[config.mk]
export PLATFORM = asap7
export DESIGN_NAME = fifo_serial_tx_flat
export DESIGN_NICKNAME = d
export VERILOG_FILES = /design/src/rtl/fifo_serial_tx_if.sv /design/src/rtl/fifo_serial_tx.sv /design/src/flat_wrapper.sv
export SDC_FILE = /design/constraint.sdc
export NUM_CORES = 1
export LEC_CHECK = 0
export BUFFER_PORTS_ARGS = -buffer_cell BUFx2_ASAP7_75t_R
export CORE_MARGIN = 1
export CORE_UTILIZATION = 45
export CORNER = WC
export DETAILED_ROUTE_END_ITERATION = 10
export GPL_TIMING_DRIVEN = 0
export PLACE_DENSITY = 0.65
export SLEW_MARGIN = 5
export SYNTH_ARGS = -nofsm -noshare
export SYNTH_HDL_FRONTEND = slang
export SYNTH_SLANG_ARGS = --single-unit
[constraint.sdc]
# times in ps, capacitances in fF
create_clock -name clk -period 757 [get_ports clk]
set_input_delay 75.7 -clock clk [delete_from_list [all_inputs] [get_ports clk]]
set_output_delay 75.7 -clock clk [all_outputs]
set_load 1 [all_outputs]
[src/rtl/fifo_serial_tx_if.sv]
// FIFO read-port bundle between the serial transmitter (master) and the 64x8 FIFO (slave).
interface fifo_serial_tx_if;
  logic       fifo_rd;
  logic       fifo_empty;
  logic [7:0] fifo_data;

  modport master (output fifo_rd, input fifo_empty, input fifo_data);
  modport slave  (input fifo_rd, output fifo_empty, output fifo_data);
endinterface

[src/rtl/fifo_serial_tx.sv]
// Drains the FIFO and sends each byte as a start/8N/stop serial frame on tx_o.
// Optional even-parity bit before the stop bit when FIFO_SERIAL_TX_PARITY_EN is defined.
//
// state  | meaning
// IDLE   | line high, waiting for en_i with data available
// POP    | fifo_rd high for one cycle
// LOAD   | FIFO data valid, captured into the shift register
// START  | start bit (low)
// DATA   | eight data bits, LSB first
// PARITY | even parity over the captured byte (optional build)
// STOP   | stop bit (high); frame_done on its last cycle
module fifo_serial_tx #(
  parameter int CLKS_PER_BIT = 4,
  parameter int CNT_W        = 16
) (
  input  logic                 clk,
  input  logic                 reset,
  input  logic                 en_i,
  fifo_serial_tx_if.master     fifo,
  output logic                 tx_o,
  output logic                 busy_o,
  output logic                 frame_done_o,
  output logic [CNT_W-1:0]     bytes_sent_o
);

  typedef enum logic [2:0] {
    IDLE,
    POP,
    LOAD,
    START,
    DATA,
`ifdef FIFO_SERIAL_TX_PARITY_EN
    PARITY,
`endif
    STOP
  } state_t;

  localparam logic [15:0] LAST    = 16'(CLKS_PER_BIT - 1);
  localparam logic [15:0] LAST_M1 = 16'(CLKS_PER_BIT - 2);

  state_t           state_q;
  logic [15:0]      cnt_q;
  logic [2:0]       bit_idx_q;
  logic [7:0]       shift_q;
  logic             tx_q;
  logic             rd_q;
  logic             busy_q;
  logic             frame_done_q;
  logic [CNT_W-1:0] bytes_q;
`ifdef FIFO_SERIAL_TX_PARITY_EN
  logic             par_q;
`endif

  logic bit_end;
  logic can_pop;
  assign bit_end = (cnt_q == LAST);
  assign can_pop = en_i && !fifo.fifo_empty;

  always_ff @(posedge clk) begin
    if (reset) begin
      state_q      <= IDLE;
      cnt_q        <= '0;
      bit_idx_q    <= '0;
      shift_q      <= '0;
      tx_q         <= 1'b1;
      rd_q         <= 1'b0;
      busy_q       <= 1'b0;
      frame_done_q <= 1'b0;
      bytes_q      <= '0;
`ifdef FIFO_SERIAL_TX_PARITY_EN
      par_q        <= 1'b0;
`endif
    end else begin
      rd_q         <= 1'b0;
      frame_done_q <= 1'b0;
      case (state_q)
        IDLE: begin
          tx_q  <= 1'b1;
          cnt_q <= '0;
          if (can_pop) begin
            state_q <= POP;
            rd_q    <= 1'b1;
            busy_q  <= 1'b1;
          end
        end
        POP: state_q <= LOAD;
        LOAD: begin
          shift_q   <= fifo.fifo_data;
`ifdef FIFO_SERIAL_TX_PARITY_EN
          par_q     <= ^fifo.fifo_data;
`endif
          bit_idx_q <= '0;
          cnt_q     <= '0;
          tx_q      <= 1'b0;
          state_q   <= START;
        end
        START: begin
          if (bit_end) begin
            cnt_q   <= '0;
            tx_q    <= shift_q[0];
            state_q <= DATA;
          end else begin
            cnt_q <= cnt_q + 16'd1;
          end
        end
        DATA: begin
          if (bit_end) begin
            cnt_q <= '0;
            if (bit_idx_q == 3'd7) begin
`ifdef FIFO_SERIAL_TX_PARITY_EN
              tx_q    <= par_q;
              state_q <= PARITY;
`else
              tx_q    <= 1'b1;
              state_q <= STOP;
`endif
            end else begin
              shift_q   <= shift_q >> 1;
              bit_idx_q <= bit_idx_q + 3'd1;
              tx_q      <= shift_q[1];
            end
          end else begin
            cnt_q <= cnt_q + 16'd1;
          end
        end
`ifdef FIFO_SERIAL_TX_PARITY_EN
        PARITY: begin
          if (bit_end) begin
            cnt_q   <= '0;
            tx_q    <= 1'b1;
            state_q <= STOP;
          end else begin
            cnt_q <= cnt_q + 16'd1;
          end
        end
`endif
        STOP: begin
          // registered pulse must rise one cycle early to land on the last stop cycle
          if (cnt_q == LAST_M1) frame_done_q <= 1'b1;
          if (bit_end) begin
            cnt_q   <= '0;
            bytes_q <= bytes_q + CNT_W'(1);
            if (can_pop) begin
              state_q <= POP;
              rd_q    <= 1'b1;
            end else begin
              state_q <= IDLE;
              busy_q  <= 1'b0;
            end
          end else begin
            cnt_q <= cnt_q + 16'd1;
          end
        end
        default: begin
          state_q <= IDLE;
          tx_q    <= 1'b1;
          busy_q  <= 1'b0;
        end
      endcase
    end
  end

  assign fifo.fifo_rd = rd_q;
  assign tx_o         = tx_q;
  assign busy_o       = busy_q;
  assign frame_done_o = frame_done_q;
  assign bytes_sent_o = bytes_q;

endmodule

[src/flat_wrapper.sv]
// flat-port wrapper written by rule: the top's interface ports become plain ports
module fifo_serial_tx_flat 
#(
  parameter int CLKS_PER_BIT = 4,
  parameter int CNT_W        = 16
)
  (clk, reset, en_i, tx_o, busy_o, frame_done_o, bytes_sent_o, fifo_fifo_rd, fifo_fifo_empty, fifo_fifo_data);
  fifo_serial_tx_if fifo_i ();
  input  logic clk;
  input  logic reset;
  input  logic en_i;
  output logic tx_o;
  output logic busy_o;
  output logic frame_done_o;
  output logic [CNT_W-1:0] bytes_sent_o;
  output wire logic [$bits(fifo_i.fifo_rd)-1:0] fifo_fifo_rd;
  input wire logic [$bits(fifo_i.fifo_empty)-1:0] fifo_fifo_empty;
  input wire logic [$bits(fifo_i.fifo_data)-1:0] fifo_fifo_data;
  assign fifo_fifo_rd = fifo_i.fifo_rd;
  assign fifo_i.fifo_empty = fifo_fifo_empty;
  assign fifo_i.fifo_data = fifo_fifo_data;
  fifo_serial_tx #(.CLKS_PER_BIT(CLKS_PER_BIT), .CNT_W(CNT_W)) u_core (.clk(clk), .reset(reset), .en_i(en_i), .fifo(fifo_i), .tx_o(tx_o), .busy_o(busy_o), .frame_done_o(frame_done_o), .bytes_sent_o(bytes_sent_o));
endmodule
Word level (Yosys, flattened, before mapping)
Index checks and enable logic that the tools add are counted.
{"block": "word_totals", "regBits": 50, "latchBits": 0, "ram_bits": 0, "romBits": 0, "inputBits": 12, "output_inout_bits": 20, "wordCells": 72, "mem_count": 0}
{"block": "classes", "add_sub_neg": 3, "mul": 0, "div_mod_pow": 0, "n_lt_le_gt_ge": 0, "eq_ne": 15, "shifts": 0, "n_mux": 27, "n_bitwise": 3, "n_reduce_logical": 15}
{"operator": "16-bit by 1-bit adder with 16-bit output (second input constant)", "count": 2}
{"operator": "16-bit by 2-bit == test with 1-bit output (second input constant)", "count": 2}
{"operator": "16-bit case mux with 2 select lines", "count": 1}
{"operator": "3-bit 2-to-1 mux", "count": 7}
{"operator": "3-bit case mux with 6 select lines", "count": 1}
{"operator": "16-bit 2-to-1 mux", "count": 1}
{"operator": "8-bit 2-to-1 mux", "count": 2}
{"operator": "8-bit case mux with 2 select lines", "count": 1}
{"operator": "1-bit 2-to-1 mux", "count": 10}
{"operator": "2-bit by 1-bit != test with 1-bit output (second input constant)", "count": 5}
{"operator": "3-bit == test (second input constant)", "count": 3}
{"operator": "3-bit by 2-bit == test with 1-bit output (second input constant)", "count": 2}
{"operator": "3-bit case mux with 2 select lines", "count": 1}
{"operator": "3-bit AND reduction", "count": 2}
{"operator": "2-bit OR reduction", "count": 3}
{"operator": "5-bit AND reduction", "count": 1}
{"operator": "2-bit != test (second input constant)", "count": 2}
{"operator": "1-bit case mux with 4 select lines", "count": 1}
{"operator": "4-bit AND reduction", "count": 1}
{"operator": "2-bit nonzero test", "count": 2}
{"operator": "4-bit OR reduction", "count": 1}
{"operator": "3-bit by 1-bit adder with 3-bit output (second input constant)", "count": 1}
{"operator": "3-bit by 1-bit == test with 1-bit output (second input constant)", "count": 1}
{"operator": "3-bit zero test", "count": 1}
{"operator": "other kinds (7)", "count": 9}

Longest topological paths before layout
Gate-level depths: netlist of run 1.
{"block": "depth", "word_depth": 5, "ltp_mapped": 8, "mapped_depth_nobuf": 5}

Worst setup path before layout of run 1
Ideal clock, no wire load.
{"block": "synth_timing", "path_kind": "reg-to-reg", "from": "reg u_core.cnt_q[4]", "to": "reg u_core.cnt_q[12]", "setup_ps": 27.6, "arrival_time_ps": 390.6, "required_ps": 729.4, "slack_ps": 338.7, "path_stages_with_launch": 6, "path_buffers": 0, "synth_period_minus_slack_ps": 418.3, "cell_sequence": "DFFHQNx1 -> OR3x1 -> OR3x1 -> OR5x1 -> XOR2x2 -> AND2x4"}
{"block": "synth_via", "elab_chain_cells": 3, "word_cells_on_any_way": 4, "classes_between": "add/sub (1); eq/ne (1); mux (2)"}
{"element": "start: declaration", "line_no": "fifo_serial_tx.sv:42", "text": "logic [15:0] cnt_q;"}
{"element": "start signal: assignment", "line_no": "fifo_serial_tx.sv:103", "text": "cnt_q <= cnt_q + 16'd1;"}
{"element": "start signal: assignment", "line_no": "fifo_serial_tx.sv:123", "text": "cnt_q <= cnt_q + 16'd1;"}
{"element": "start signal: assignment", "line_no": "fifo_serial_tx.sv:151", "text": "cnt_q <= cnt_q + 16'd1;"}
{"element": "16-bit by 1-bit adder with 16-bit output / 16-bit by 2-bit == test with 1-bit output (equally long branches)"}
{"element": "16-bit 2-to-1 mux (*)", "line_no": "fifo_serial_tx.sv:98, fifo_serial_tx.sv:107, fifo_serial_tx.sv:140"}
{"element": "16-bit case mux with 2 select lines (*)", "line_no": "fifo_serial_tx.sv:76", "text": "case (state_q)"}
Mark *: on every way between the ends. The rest lies on a longest branch, timed or not.
A chain may end at the register's enable or synchronous reset.

Worst setup path in the final report of run 1
Ends and elaborated chain as after synthesis.

==> results.txt, run 1 <==
placed standard-cell area - 44.1 sq um
worst-margin pin slew - 113 ps
endpoints failing hold - 0
detailed-route via count - 2766
TritonCTS clock tree - done
vias in the first global route - 2566
Worst path slowest cell - DFFHQNx1_ASAP7_75t_R
vertical die dimension - 11.4 microns
path depth of the worst reg2reg path - 5
Starting Density - 46.3%
M4 layer usage reported by global route - 1.50%
required time of the critical path - 822 ps
Die ar. - 131 sq um
initial detailed-routing violation count - 76
kind of start point of the critical path - register
GRT M3 Usage - 12.2%
register area share after synthesis - 36.5%
startpoint of the worst hold path - reset
post-synth cell types - 37
final standard cell area without fillers - 44.7 sq um
final worst path period need - 447 ps
most used flip-flop cell after synthesis - DFFHQNx1_ASAP7_75t_R
accumulated negative setup slack - 0 ps
critical path buffer and inverter count - 0
sum of overflow across all layers after global routing - 0
wire length of the first global-routing pass - 1150 microns
utilization after layout - 51.8%
Port Buf Inserts - 30
number of optimization iterations in the first detailed-route pass - 3
data arrival at the endpoint of the critical path - 512 ps
global routing's busiest layer - M2
crit-path max FO - 5
maximum buffer depth of the clock tree - 2
Syn Nets - 311
total count of max-transition violations in the final report - 0
kind of capture point of the worst setup path - register
Max Cap Violations - 0
Synthesis Warnings - 1
count of buffers added by post-CTS timing repair for setup - 0
CP cell instances - OR3x1 -> OR3x1 -> OR5x1 -> XOR2x2 -> AND2x4
post-synthesis compound-gate area fraction - 16.7%
xor and xnor fraction of the mapped netlist area - 6.46%
area share of the leading cell type in the synthesized netlist - 36.5%
main combinational cell family by area after synthesis - simple AND/OR/NAND/NOR gates
worst reg2reg endpoint - u_core.cnt_q[12]$_SDFFE_PP0P_
Post-Synthesis Cells - 299
largest net degree at the start of global routing - 14
library cell occupying the most area in the post-synthesis netlist - DFFHQNx1_ASAP7_75t_R
adder-cell area share of the yosys netlist - 0%
M2 Usage GRT - 15.8%
area share of and/or/nand/nor cells after synthesis - 33.5%
worst clock skew on the final layout - 8.09 ps
top area cells in the synthesized netlist - DFFHQNx1_ASAP7_75t_R, AND3x1_ASAP7_75t_R, AOI211x1_ASAP7_75t_R
HPWL reported at the end of detailed placement - 504 microns
outcome - completed
Slew headroom - 64.8%
leak pwr - 587 nW
Post-synth ARST share - 0%
hold-critical path depth - 3
CTS-repair resized insts - 0
chip width - 11.4 microns
worst-skew pair later-pin latency - 83 ps
global-route usage over all layers - 6.49%
number of vias per cell - 6.85
f_max - 2.24 GHz
root buffer cell - BUFx2_ASAP7_75t_R
Crit path top cell by count - OR3x1_ASAP7_75t_R
final worst-path cycle share - 59.0%
antenna viol nets, final - 0
final layout net count - 348
maximum level of the CTS H-tree - 2
Num Clock Sinks - 50
area growth from synthesis to layout - 11.7%
RR Startpoint - u_core.cnt_q[4]$_SDFFE_PP0P_
unrepaired setup endpoints after global routing - false
top-level port count - 32
worst reg-to-reg setup slack - 310 ps
final routed wire length divided by cell count - 1.72 microns
overall power of the completed layout - 0.000106 W
number of flip-flops and latches in the synthesized netlist - 50
setup slack at placement - 323 ps
clock-pin slew on the worst setup and hold paths - 63 ps
post-synth design cell area - 40.0 sq um
Top delay family on crit path - simple AND/OR/NAND/NOR gates
pwr dens - 2370 nW/um^2
maximum single-stage delay on the critical path - 111 ps
final WL - 693 microns
count of hold-fix buffers inserted at cts - 0
final setup margin - 310 ps
number of failing setup endpoints in the final timing report - 0
startpoint-to-endpoint class of the critical path - reg2reg
post-route DRC violation count - 0
syn avg cell area - 0.134 sq um
number of buffers created by CTS - 5
fraction of layout cells with a size suffix above 1 - 38.7%
Core ar. - 86.3 sq um
hold path endpoint - u_core.bytes_sent_o[13]$_SDFFE_PP0P_
Antenna diodes - 0
highest ir drop seen on vdd - 0.000771 V
Rows - 34
Hold Crit Class - in2reg
weighted congestion reported at the end of routability-driven placement - 0.551
-- metrics by stage --
| stage | std cells | hold slack [ps] |
|---|---|---|
| 5_1_grt | 404 | 28.2 |
| 6_report | 404 | 36.4 |
| 2_1_floorplan | 299 | 81.0 |
| 3_5_place_dp | 397 | 83.5 |
| 3_3_place_gp | 397 | 83.4 |
| 4_1_cts | 404 | 34.0 |
-- report_power, final --
group          switching [W]  internal (W)
Combinational     0.00000756    0.00000710
Sequential        0.00000105     0.0000641
Clock              0.0000179    0.00000732
Total              0.0000265     0.0000785
-- flip-flops by register name, summed over array words and instances (netlist names) --
name,cells
u_core.bit_idx_q,3
u_core.cnt_q,16
u_core.busy_o,1
u_core.bytes_sent_o,16
u_core.fifo.fifo_rd,1
u_core.shift_q,8
u_core.tx_o,1
u_core.state_q,3
u_core.frame_done_o,1
-- cells in the final DEF (no fill, tap or decap), drive strengths merged, types with 3 or more instances in the layout --
| cell | count |
|---|---|
| BUF | 53 |
| DFFHQN | 50 |
| INV | 30 |
| AND3 | 25 |
| AND2 | 21 |
| OR3 | 16 |
| NOR2 | 15 |
| NAND2 | 15 |
| AND4 | 12 |
| OA211 | 11 |
| OA21 | 10 |
| AOI211 | 10 |
| XNOR2 | 10 |
| OR4 | 9 |
| AND5 | 9 |
| AO21 | 7 |
| OAI21 | 7 |
| XOR2 | 6 |
| OR5 | 5 |
| AOI21 | 4 |
| OR2 | 4 |
| AO32 | 3 |
-- cell type report --
| type | count | area (sq um) |
|---|---|---|
| Inverter | 30 | 1.33 |
| Multi-Input combinational cell | 203 | 22.6 |
| Fill cell | 495 | 41.6 |
| Clock buffer | 7 | 0.510 |
| Tap cell | 68 | 1.98 |
| Sequential cell | 50 | 14.6 |
| Buffer | 16 | 1.43 |
| Timing Repair Buffer | 30 | 2.19 |
-- cell usage after synthesis, types with 4 or more instances --
cell,count
DFFHQNx1_ASAP7_75t_R,50
OR4x1_ASAP7_75t_R,7
AO21x1_ASAP7_75t_R,7
XOR2x2_ASAP7_75t_R,6
AND2x2_ASAP7_75t_R,19
AND5x1_ASAP7_75t_R,6
OA211x2_ASAP7_75t_R,11
OA21x2_ASAP7_75t_R,10
AND3x1_ASAP7_75t_R,22
NOR2x1_ASAP7_75t_R,15
BUFx2_ASAP7_75t_R,10
INVx1_ASAP7_75t_R,29
NAND2x1_ASAP7_75t_R,15
AOI211x1_ASAP7_75t_R,10
AND4x1_ASAP7_75t_R,9
OR3x1_ASAP7_75t_R,16
XNOR2x2_ASAP7_75t_R,9
AOI21x1_ASAP7_75t_R,4
OR2x2_ASAP7_75t_R,4
OAI21x1_ASAP7_75t_R,7
-- logic make-up (layout without fill, tap and decap cells) --
group | after synthesis | after routing
AND/OR/NAND/NOR | 133 | 133
AO/OA/AOI/OAI | 54 | 54
flip-flops | 50 | 50
buffers and inverters | 46 | 83
XOR/XNOR | 16 | 16
-- routing by layer --
metal,wire (microns),share of wire [%],up-vias
M3,323,47,101
M1,-,-,1131
M5,25,3.6,0
M6,0,0,0
M7,0,0,-
M4,30,4.3,32
M2,314,45,1502
-- how the worst max path moves through the flow --
stage | from | endpoint | slack, ps | cells past startpoint
after floorplan | u_core.cnt_q[4]$_SDFFE_PP0P_ | u_core.cnt_q[12]$_SDFFE_PP0P_ | 339 | 5
after global placement | u_core.cnt_q[4]$_SDFFE_PP0P_ | u_core.cnt_q[12]$_SDFFE_PP0P_ | 323 | 5
after detailed placement | u_core.cnt_q[4]$_SDFFE_PP0P_ | u_core.cnt_q[12]$_SDFFE_PP0P_ | 323 | 5
after CTS | u_core.cnt_q[4]$_SDFFE_PP0P_ | u_core.cnt_q[12]$_SDFFE_PP0P_ | 310 | 5
after global routing | u_core.cnt_q[4]$_SDFFE_PP0P_ | u_core.cnt_q[12]$_SDFFE_PP0P_ | 296 | 5
final | u_core.cnt_q[4]$_SDFFE_PP0P_ | u_core.cnt_q[12]$_SDFFE_PP0P_ | 310 | 5
-- worst reg2reg max path, stage delays in order (launching register included) --
cell and delay [ps]:
DFFHQNx1_ASAP7_75t_R 111, OR3x1_ASAP7_75t_R 65, OR3x1_ASAP7_75t_R 66, OR5x1_ASAP7_75t_R 98, XOR2x2_ASAP7_75t_R 62, AND2x4_ASAP7_75t_R 27
Note: power is estimated with default switching activity, not from simulation.
==> run 2: changes to the inputs <==
--- a/config.mk
+++ b/config.mk
@@ -5,13 +5,13 @@
 export SDC_FILE = /design/constraint.sdc
 export NUM_CORES = 1
 export LEC_CHECK = 0
+export ABC_AREA = 1
 export BUFFER_PORTS_ARGS = -buffer_cell BUFx2_ASAP7_75t_R
 export CORE_MARGIN = 1
 export CORE_UTILIZATION = 45
 export CORNER = WC
 export DETAILED_ROUTE_END_ITERATION = 10
 export GPL_TIMING_DRIVEN = 0
-export PLACE_DENSITY = 0.65
 export SLEW_MARGIN = 5
 export SYNTH_ARGS = -nofsm -noshare
 export SYNTH_HDL_FRONTEND = slang
==> constraint.sdc (replaced) <==
# times in ps, capacitances in fF
create_clock -name clk -period 453 [get_ports clk]
set_input_delay 45.3 -clock clk [delete_from_list [all_inputs] [get_ports clk]]
set_output_delay 45.3 -clock clk [all_outputs]
set_load 1 [all_outputs]
==> run 2 against run 1 <==
Clock skew fell by 0.77 ps. Critical endpoint is now u_core.state_q[0]$_SDFFE_PP0P_. Worst hold slack worse by 28 ps. Non-clock buffer count increased by 2. Fmax rose by 1.8%. Clock-buffer cell count grew 1. Die area up 24%. Area after synthesis increased by 30%. Register-to-register slack worse by 300 ps.
==> results.txt, run 2 <==
required time of the critical path - 518 ps (-304 ps)
detailed-route via count - 3313 (+20%)
path depth of the worst reg2reg path - 8 (+3)
worst reg-to-reg setup slack - 14 ps (-296 ps)
share of total power in combinational logic - 43.1% (+29 points)
post-synth design cell area - 51.9 sq um (+30%)
Post-synth ARST share - 0% (unchanged)
worst-skew pair later-pin latency - 88 ps (+5 ps)
top area cells in the synthesized netlist - DFFHQNx1_ASAP7_75t_R, NOR2x1_ASAP7_75t_R, NAND2x1_ASAP7_75t_R
data arrival at the endpoint of the critical path - 504 ps (-8 ps)
global-route usage over all layers - 7.14% (+0.65 points)
number of buffers created by CTS - 5 (unchanged)
Critical Path Start - u_core.state_q[1]$_SDFFE_PP0P_
sum of overflow across all layers after global routing - 0 (unchanged)
total count of max-transition violations in the final report - 0 (unchanged)
RR Startpoint - u_core.state_q[1]$_SDFFE_PP0P_
most common library cell in the layout ignoring fill and taps - NOR2x1_ASAP7_75t_R
maximum level of the CTS H-tree - 2 (unchanged)
Syn Nets - 443 (+42%)
kind of start point of the critical path - register
wire length of the first global-routing pass - 1490 microns (+29%)
crit-path max FO - 6 (+1)
Post-Synthesis Cells - 431 (+44%)
area share of the leading cell type in the synthesized netlist - 28.1% (-8.4 points)
area growth from synthesis to layout - 11.4%
startpoint-to-endpoint class of the critical path - reg2reg
Slew headroom - 65.3% (+0.45 points)
root buffer cell - BUFx4_ASAP7_75t_R
number of vias per cell - 6.03 (-12%)
Hold Crit Class - in2reg
number of optimization iterations in the first detailed-route pass - 3 (unchanged)
Antenna diodes - 0 (unchanged)
leak pwr - 712 nW (+21%)
global routing's busiest layer - M2
final worst path period need - 439 ps (-7.84 ps)
number of failing setup endpoints in the final timing report - 0 (unchanged)
endpoints failing hold - 0 (unchanged)
unrepaired setup endpoints after global routing - true
setup slack at placement - 0.0870 ps (-323 ps)
maximum buffer depth of the clock tree - 2 (unchanged)
top-level port count - 32 (unchanged)
post-synth cell types - 33 (-11%)
most used flip-flop cell after synthesis - DFFHQNx1_ASAP7_75t_R
Core ar. - 113 sq um (+31%)
HPWL reported at the end of detailed placement - 721 microns (+43%)
chip width - 12.7 microns (+11%)
commonest cells after routing, fill and taps aside - NOR2x1_ASAP7_75t_R, NAND2x1_ASAP7_75t_R, INVx1_ASAP7_75t_R
most used standard cells in the synthesized netlist - NOR2x1_ASAP7_75t_R, NAND2x1_ASAP7_75t_R, INVx1_ASAP7_75t_R
kind of capture point of the worst setup path - register
share of power burned in the clock network - 21.0% (-2.9 points)
M2 Usage GRT - 16.9% (+1.2 points)
GRT M3 Usage - 13.5% (+1.3 points)
switching power of the nets - 0.000141 W (+430%)
f_max - 2.28 GHz (+1.8%)
final routed wire length divided by cell count - 1.65 microns (-3.8%)
switching power share of the total - 38.0% (+13 points)
register area share after synthesis - 28.1% (-8.4 points)
Port Buf Inserts - 30 (unchanged)
utilization after layout - 51.3% (-0.48 points)
weighted congestion reported at the end of routability-driven placement - 0.520 (-5.7%)
Die ar. - 162 sq um (+24%)
worst clock skew on the final layout - 7.33 ps (-0.767 ps)
worst-margin pin slew - 111 ps (-1.44 ps)
syn avg cell area - 0.120 sq um (-10%)
highest ir drop seen on vdd - 0.00302 V (+290%)
TritonCTS clock tree - done
Post-Route Hold Slack - 8.07 ps (-28.4 ps)
worst reg2reg endpoint - u_core.state_q[0]$_SDFFE_PP0P_
vias in the first global route - 3171 (+24%)
final setup margin - 13.9 ps (-296 ps)
most numerous cell in the Yosys netlist - NOR2x1_ASAP7_75t_R
Synthesis Warnings - 1 (unchanged)
fraction of power consumed by sequential logic - 35.8% (-26 points)
Rows - 39 (+15%)
final layout net count - 482 (+39%)
vertical die dimension - 12.7 microns (+11%)
antenna viol nets, final - 0 (unchanged)
fraction of layout cells with a size suffix above 1 - 26.8% (-12 points)
Max Cap Violations - 0 (unchanged)
Num Clock Sinks - 50 (unchanged)
clock-pin slew on the worst setup and hold paths - 43 ps (-19 ps)
M4 layer usage reported by global route - 2.47% (+0.96 points)
largest net degree at the start of global routing - 16 (+2)
final worst-path cycle share - 96.9% (+38 points)
post-route DRC violation count - 0 (unchanged)
number of flip-flops and latches in the synthesized netlist - 50 (unchanged)
non-filler instance count after layout - 549 (+36%)
Setup crit end - u_core.state_q[0]$_SDFFE_PP0P_
pwr dens - 6440 nW/um^2 (+170%)
number of placed instances, taps included - 539 (+36%)
outcome - completed
final WL - 906 microns (+31%)
P_int - 0.000230 W (+190%)
library cell occupying the most area in the post-synthesis netlist - DFFHQNx1_ASAP7_75t_R
Starting Density - 46.1% (-0.29 points)
initial detailed-routing violation count - 30 (-61%)
## run 2: cell types whose count changed after synthesis, moves of 14 or more
cell                 before  now
NOR2x1_ASAP7_75t_R       15   71
NAND2x1_ASAP7_75t_R      15   55
AOI21x1_ASAP7_75t_R       4   33
INVx1_ASAP7_75t_R        29   51
OAI21x1_ASAP7_75t_R       7   28
NOR2x2_ASAP7_75t_R        0   17
OR3x1_ASAP7_75t_R        16    2
## run 2: worst max-delay path, cell delays in order (launching register included)
cell and delay [ps]:
DFFHQNx2_ASAP7_75t_R 135, INVx3_ASAP7_75t_R 30, NAND2x1_ASAP7_75t_R 38, OAI21x1_ASAP7_75t_R 56
NOR2x2_ASAP7_75t_R 48, INVx3_ASAP7_75t_R 24, AOI21x1_ASAP7_75t_R 28, AND2x4_ASAP7_75t_R 42
NOR2x2_ASAP7_75t_R 14
## run 2: layout make-up
type	count	area, sq um
Buffer	16	1.84
Fill cell	623	54.8
Multi-Input combinational cell	306	32.6
Tap cell	78	2.27
Sequential cell	50	14.6
Timing Repair Buffer	32	2.33
Clock buffer	8	1.27
Inverter	59	2.81
## run 2: cells by family (layout without fill, tap and decap cells)
kind of cell,after synthesis,after routing,synth area share (%)
simple gates,215,215,42.6
flops,50,50,28.1
buf+inv,75,115,8.97
xor+xnor,7,7,2.16
compound gates,84,84,18.1
## run 2: worst min path at each step
stage	startpoint	to	slack, ps	cells past startpoint
2_1_floorplan	fifo_fifo_empty	u_core.fifo.fifo_rd$_SDFF_PP0_	70	2
3_3_place_gp	u_core.tx_o$_SDFFE_PP1P_	u_core.tx_o$_SDFFE_PP1P_	77	1
3_5_place_dp	u_core.tx_o$_SDFFE_PP1P_	u_core.tx_o$_SDFFE_PP1P_	77	1
4_1_cts	fifo_fifo_data[7]	u_core.shift_q[7]$_SDFFE_PP0P_	5	4
5_1_grt	fifo_fifo_data[7]	u_core.shift_q[7]$_SDFFE_PP0P_	3	4
6_report	fifo_fifo_data[7]	u_core.shift_q[7]$_SDFFE_PP0P_	8	4
## run 2: through the flow
step | area (sq um) | setup TNS, ps | power, W
global route | 57.8 | -0.198 | 0.000386
finish | 57.8 | 0 | 0.000372
global placement | 56.3 | -0.618 | 0.000297
detailed placement | 56.3 | 0 | 0.000298
CTS | 57.7 | 0 | 0.000374
floorplan | 51.9 | 0 | 0.000281
## run 2: power by group through the flow
stage	combinational [W]	clock [W]	sequential, W
2_1_floorplan	0.000144	0	0.000137
3_3_place_gp	0.000159	0	0.000138
3_5_place_dp	0.000160	0	0.000138
4_1_cts	0.000160	0.0000801	0.000134
5_1_grt	0.000169	0.0000836	0.000134
6_report	0.000160	0.0000783	0.000133
## run 2: timing repair
action	CTS	global route
resized for setup	1	0
hold endpoints to repair	1	0
setup endpoints to repair	12	12
setup buffers	0	1
pin swaps	0	1
hold buffers	1	0
## run 2: routing by layer
metal | wire length, microns | vias to the layer above
M1 | - | 1430
M2 | 424 | 1793
M3 | 422 | 68
M4 | 35 | 22
M5 | 23 | 0
M6 | 0 | 0
M7 | 0 | -
==> run 3: changes to the inputs <==
--- a/config.mk
+++ b/config.mk
@@ -12,6 +12,7 @@
 export CORNER = WC
 export DETAILED_ROUTE_END_ITERATION = 10
 export GPL_TIMING_DRIVEN = 0
+export PLACE_DENSITY = 0.63
 export SLEW_MARGIN = 5
 export SYNTH_ARGS = -nofsm -noshare
 export SYNTH_HDL_FRONTEND = slang
==> run 3 against run 2 <==
Total power is 4.4% lower. Routed wire length is 3.3% lower. Combinational power hardly changed. Non-clock buffer count is 1 higher. Via count is 2.1% higher. Setup slack better by 5.6 ps. Largest cell class unchanged. Sequential cell count stayed put. Worst hold slack better by 0.62 ps. Sequential power hardly changed.
==> results.txt, run 3 (synthesis gave the netlist of run 2 again) <==
accumulated negative setup slack - 0 ps (unchanged)
chip width - 12.7 microns (unchanged)
count of hold-fix buffers inserted at cts - 0 (-1)
P_int - 0.000216 W (-6.2%)
overall power of the completed layout - 0.000356 W (-4.4%)
leak pwr - 705 nW (-1.0%)
vertical die dimension - 12.7 microns (unchanged)
worst-skew pair later-pin latency - 84 ps (-4 ps)
worst-margin pin slew - 111 ps (+0.0175 ps)
path depth of the worst reg2reg path - 7 (-1)
Max Cap Violations - 0 (unchanged)
area growth from synthesis to layout - 10.8%
switching power share of the total - 39.2% (+1.2 points)
worst clock skew on the final layout - 6.06 ps (-1.27 ps)
post-route DRC violation count - 0 (unchanged)
Slew headroom - 65.3% (about the same)
kind of start point of the critical path - register
commonest cells after routing, fill and taps aside - NOR2x1_ASAP7_75t_R, NAND2x1_ASAP7_75t_R, INVx1_ASAP7_75t_R
final worst-path cycle share - 95.7% (-1.2 points)
Die ar. - 162 sq um (unchanged)
Port Buf Inserts - 30 (unchanged)
sum of overflow across all layers after global routing - 0 (unchanged)
initial detailed-routing violation count - 46 (+53%)
crit-path max FO - 8 (+2)
share of power burned in the clock network - 16.9% (-4.1 points)
antenna viol nets, final - 0 (unchanged)
Antenna diodes - 0 (unchanged)
hold-critical path depth - 3 (-1)
switching power of the nets - 0.000139 W (-1.4%)
root buffer cell - BUFx4_ASAP7_75t_R
required time of the critical path - 521 ps (+3 ps)
number of buffers created by CTS - 5 (unchanged)
final standard cell area without fillers - 57.5 sq um (-0.50%)
vias in the first global route - 3225 (+1.7%)
HPWL reported at the end of detailed placement - 698 microns (-3.1%)
wire length of the first global-routing pass - 1480 microns (-0.94%)
clock-pin slew on the worst setup and hold paths - 42 ps (about the same)
final layout net count - 483 (+0.21%)
TritonCTS clock tree - done
outcome - completed
number of failing setup endpoints in the final timing report - 0 (unchanged)
maximum level of the CTS H-tree - 2 (unchanged)
highest ir drop seen on vdd - 0.00237 V (-21%)
total count of max-transition violations in the final report - 0 (unchanged)
endpoints failing hold - 0 (unchanged)
number of placed instances, taps included - 539 (unchanged)
top-level port count - 32 (unchanged)
global-route usage over all layers - 6.92% (-0.22 points)
placed standard-cell area - 56.3 sq um (unchanged)
final routed wire length divided by cell count - 1.59 microns (-3.5%)
non-filler instance count after layout - 550 (+0.18%)
pwr dens - 6190 nW/um^2 (-3.9%)
worst reg-to-reg setup slack - 20 ps (+6 ps)
Starting Density - 46.1% (unchanged)
Hold Crit Class - in2reg
final worst path period need - 433 ps (-5.61 ps)
most common library cell in the layout ignoring fill and taps - NOR2x1_ASAP7_75t_R
fraction of layout cells with a size suffix above 1 - 26.9% (+0.16 points)
unrepaired setup endpoints after global routing - false
share of total power in combinational logic - 45.6% (+2.5 points)
weighted congestion reported at the end of routability-driven placement - 0.557 (+7.3%)
detailed-route via count - 3381 (+2.1%)
final WL - 876 microns (-3.3%)
Core ar. - 113 sq um (unchanged)
Rows - 39 (unchanged)
fraction of power consumed by sequential logic - 37.5% (+1.7 points)
final setup margin - 19.6 ps (+5.61 ps)
f_max - 2.31 GHz (+1.3%)
setup slack at placement - -1.38 ps (-1.47 ps)
number of vias per cell - 6.15 (+1.9%)
data arrival at the endpoint of the critical path - 501 ps (-3 ps)
maximum buffer depth of the clock tree - 2 (unchanged)
Num Clock Sinks - 50 (unchanged)
kind of capture point of the worst setup path - register
largest net degree at the start of global routing - 15 (-1)
startpoint-to-endpoint class of the critical path - reg2reg
number of optimization iterations in the first detailed-route pass - 3 (unchanged)
## run 3: cell count changes in the layout (fill, tap and decap cells not counted)
| cell | delta |
|---|---|
| BUFx2_ASAP7_75t_R | +2 |
| BUFx24_ASAP7_75t_R | -1 |
## run 3: layout make-up
class                   count  area, sq um
plain buffers              16         1.84
clock buffers               8        0.904
fillers                   602         55.1
inverters                  59         2.81
multi-input cells         306         32.6
flip-flops and latches     50         14.6
well taps                  78         2.27
repair buffers             33         2.41
## run 3: power by group through the flow
stage                     Clock [W]  Combinational (W)  Sequential [W]
final                     0.0000603           0.000162        0.000133
after global routing      0.0000648           0.000170        0.000134
after CTS                 0.0000624           0.000160        0.000134
after detailed placement          0           0.000160        0.000138
after global placement            0           0.000159        0.000138
after floorplan                   0           0.000144        0.000137
## run 3: worst paths after layout
path                                                     start                              to
worst max register to register  u_core.state_q[1]$_SDFFE_PP0P_  u_core.state_q[0]$_SDFFE_PP0P_
worst min register to register        u_core.tx_o$_SDFFE_PP1P_        u_core.tx_o$_SDFFE_PP1P_
worst min-delay path                           fifo_fifo_empty  u_core.fifo.fifo_rd$_SDFF_PP0_
worst max-delay path            u_core.state_q[1]$_SDFFE_PP0P_  u_core.state_q[0]$_SDFFE_PP0P_
## run 3: critical path: stages, from the launching register on
cell and delay [ps]:
DFFHQNx2_ASAP7_75t_R 132, NAND3x2_ASAP7_75t_R 72, OAI21x1_ASAP7_75t_R 60, NOR2x2_ASAP7_75t_R 46, INVx3_ASAP7_75t_R 23, AOI21x1_ASAP7_75t_R 36
OAI21x1_ASAP7_75t_R 29, NOR2x2_ASAP7_75t_R 17
## run 3: what timing repair did
action / 4_1_cts / 5_1_grt
gates resized for setup: 1 / 0
endpoints found under the setup margin: 7 / 8
cloned: 0 / 0
hold endpoints to repair: 0 / 0
pin swaps: 0 / 1
setup buffers: 0 / 3
## run 3: stage by stage
step                      hold slack (ps)  utilization, %
after detailed placement             77.2            50.0
after floorplan                      70.5               -
after global routing                 3.63            51.0
final                                8.69            51.0
after global placement               76.8            50.0
after CTS                            6.61            50.8
## run 3: layer usage
layer  vias to the layer above  track usage [%]  wire length, microns
M1                        1432                -                     -
M2                        1827             16.9                   394
M3                         103             13.3                   413
M4                          19             1.88                    48
M5                           0             1.74                    20
M6                           0                0                     0
M7                           -                0                     0
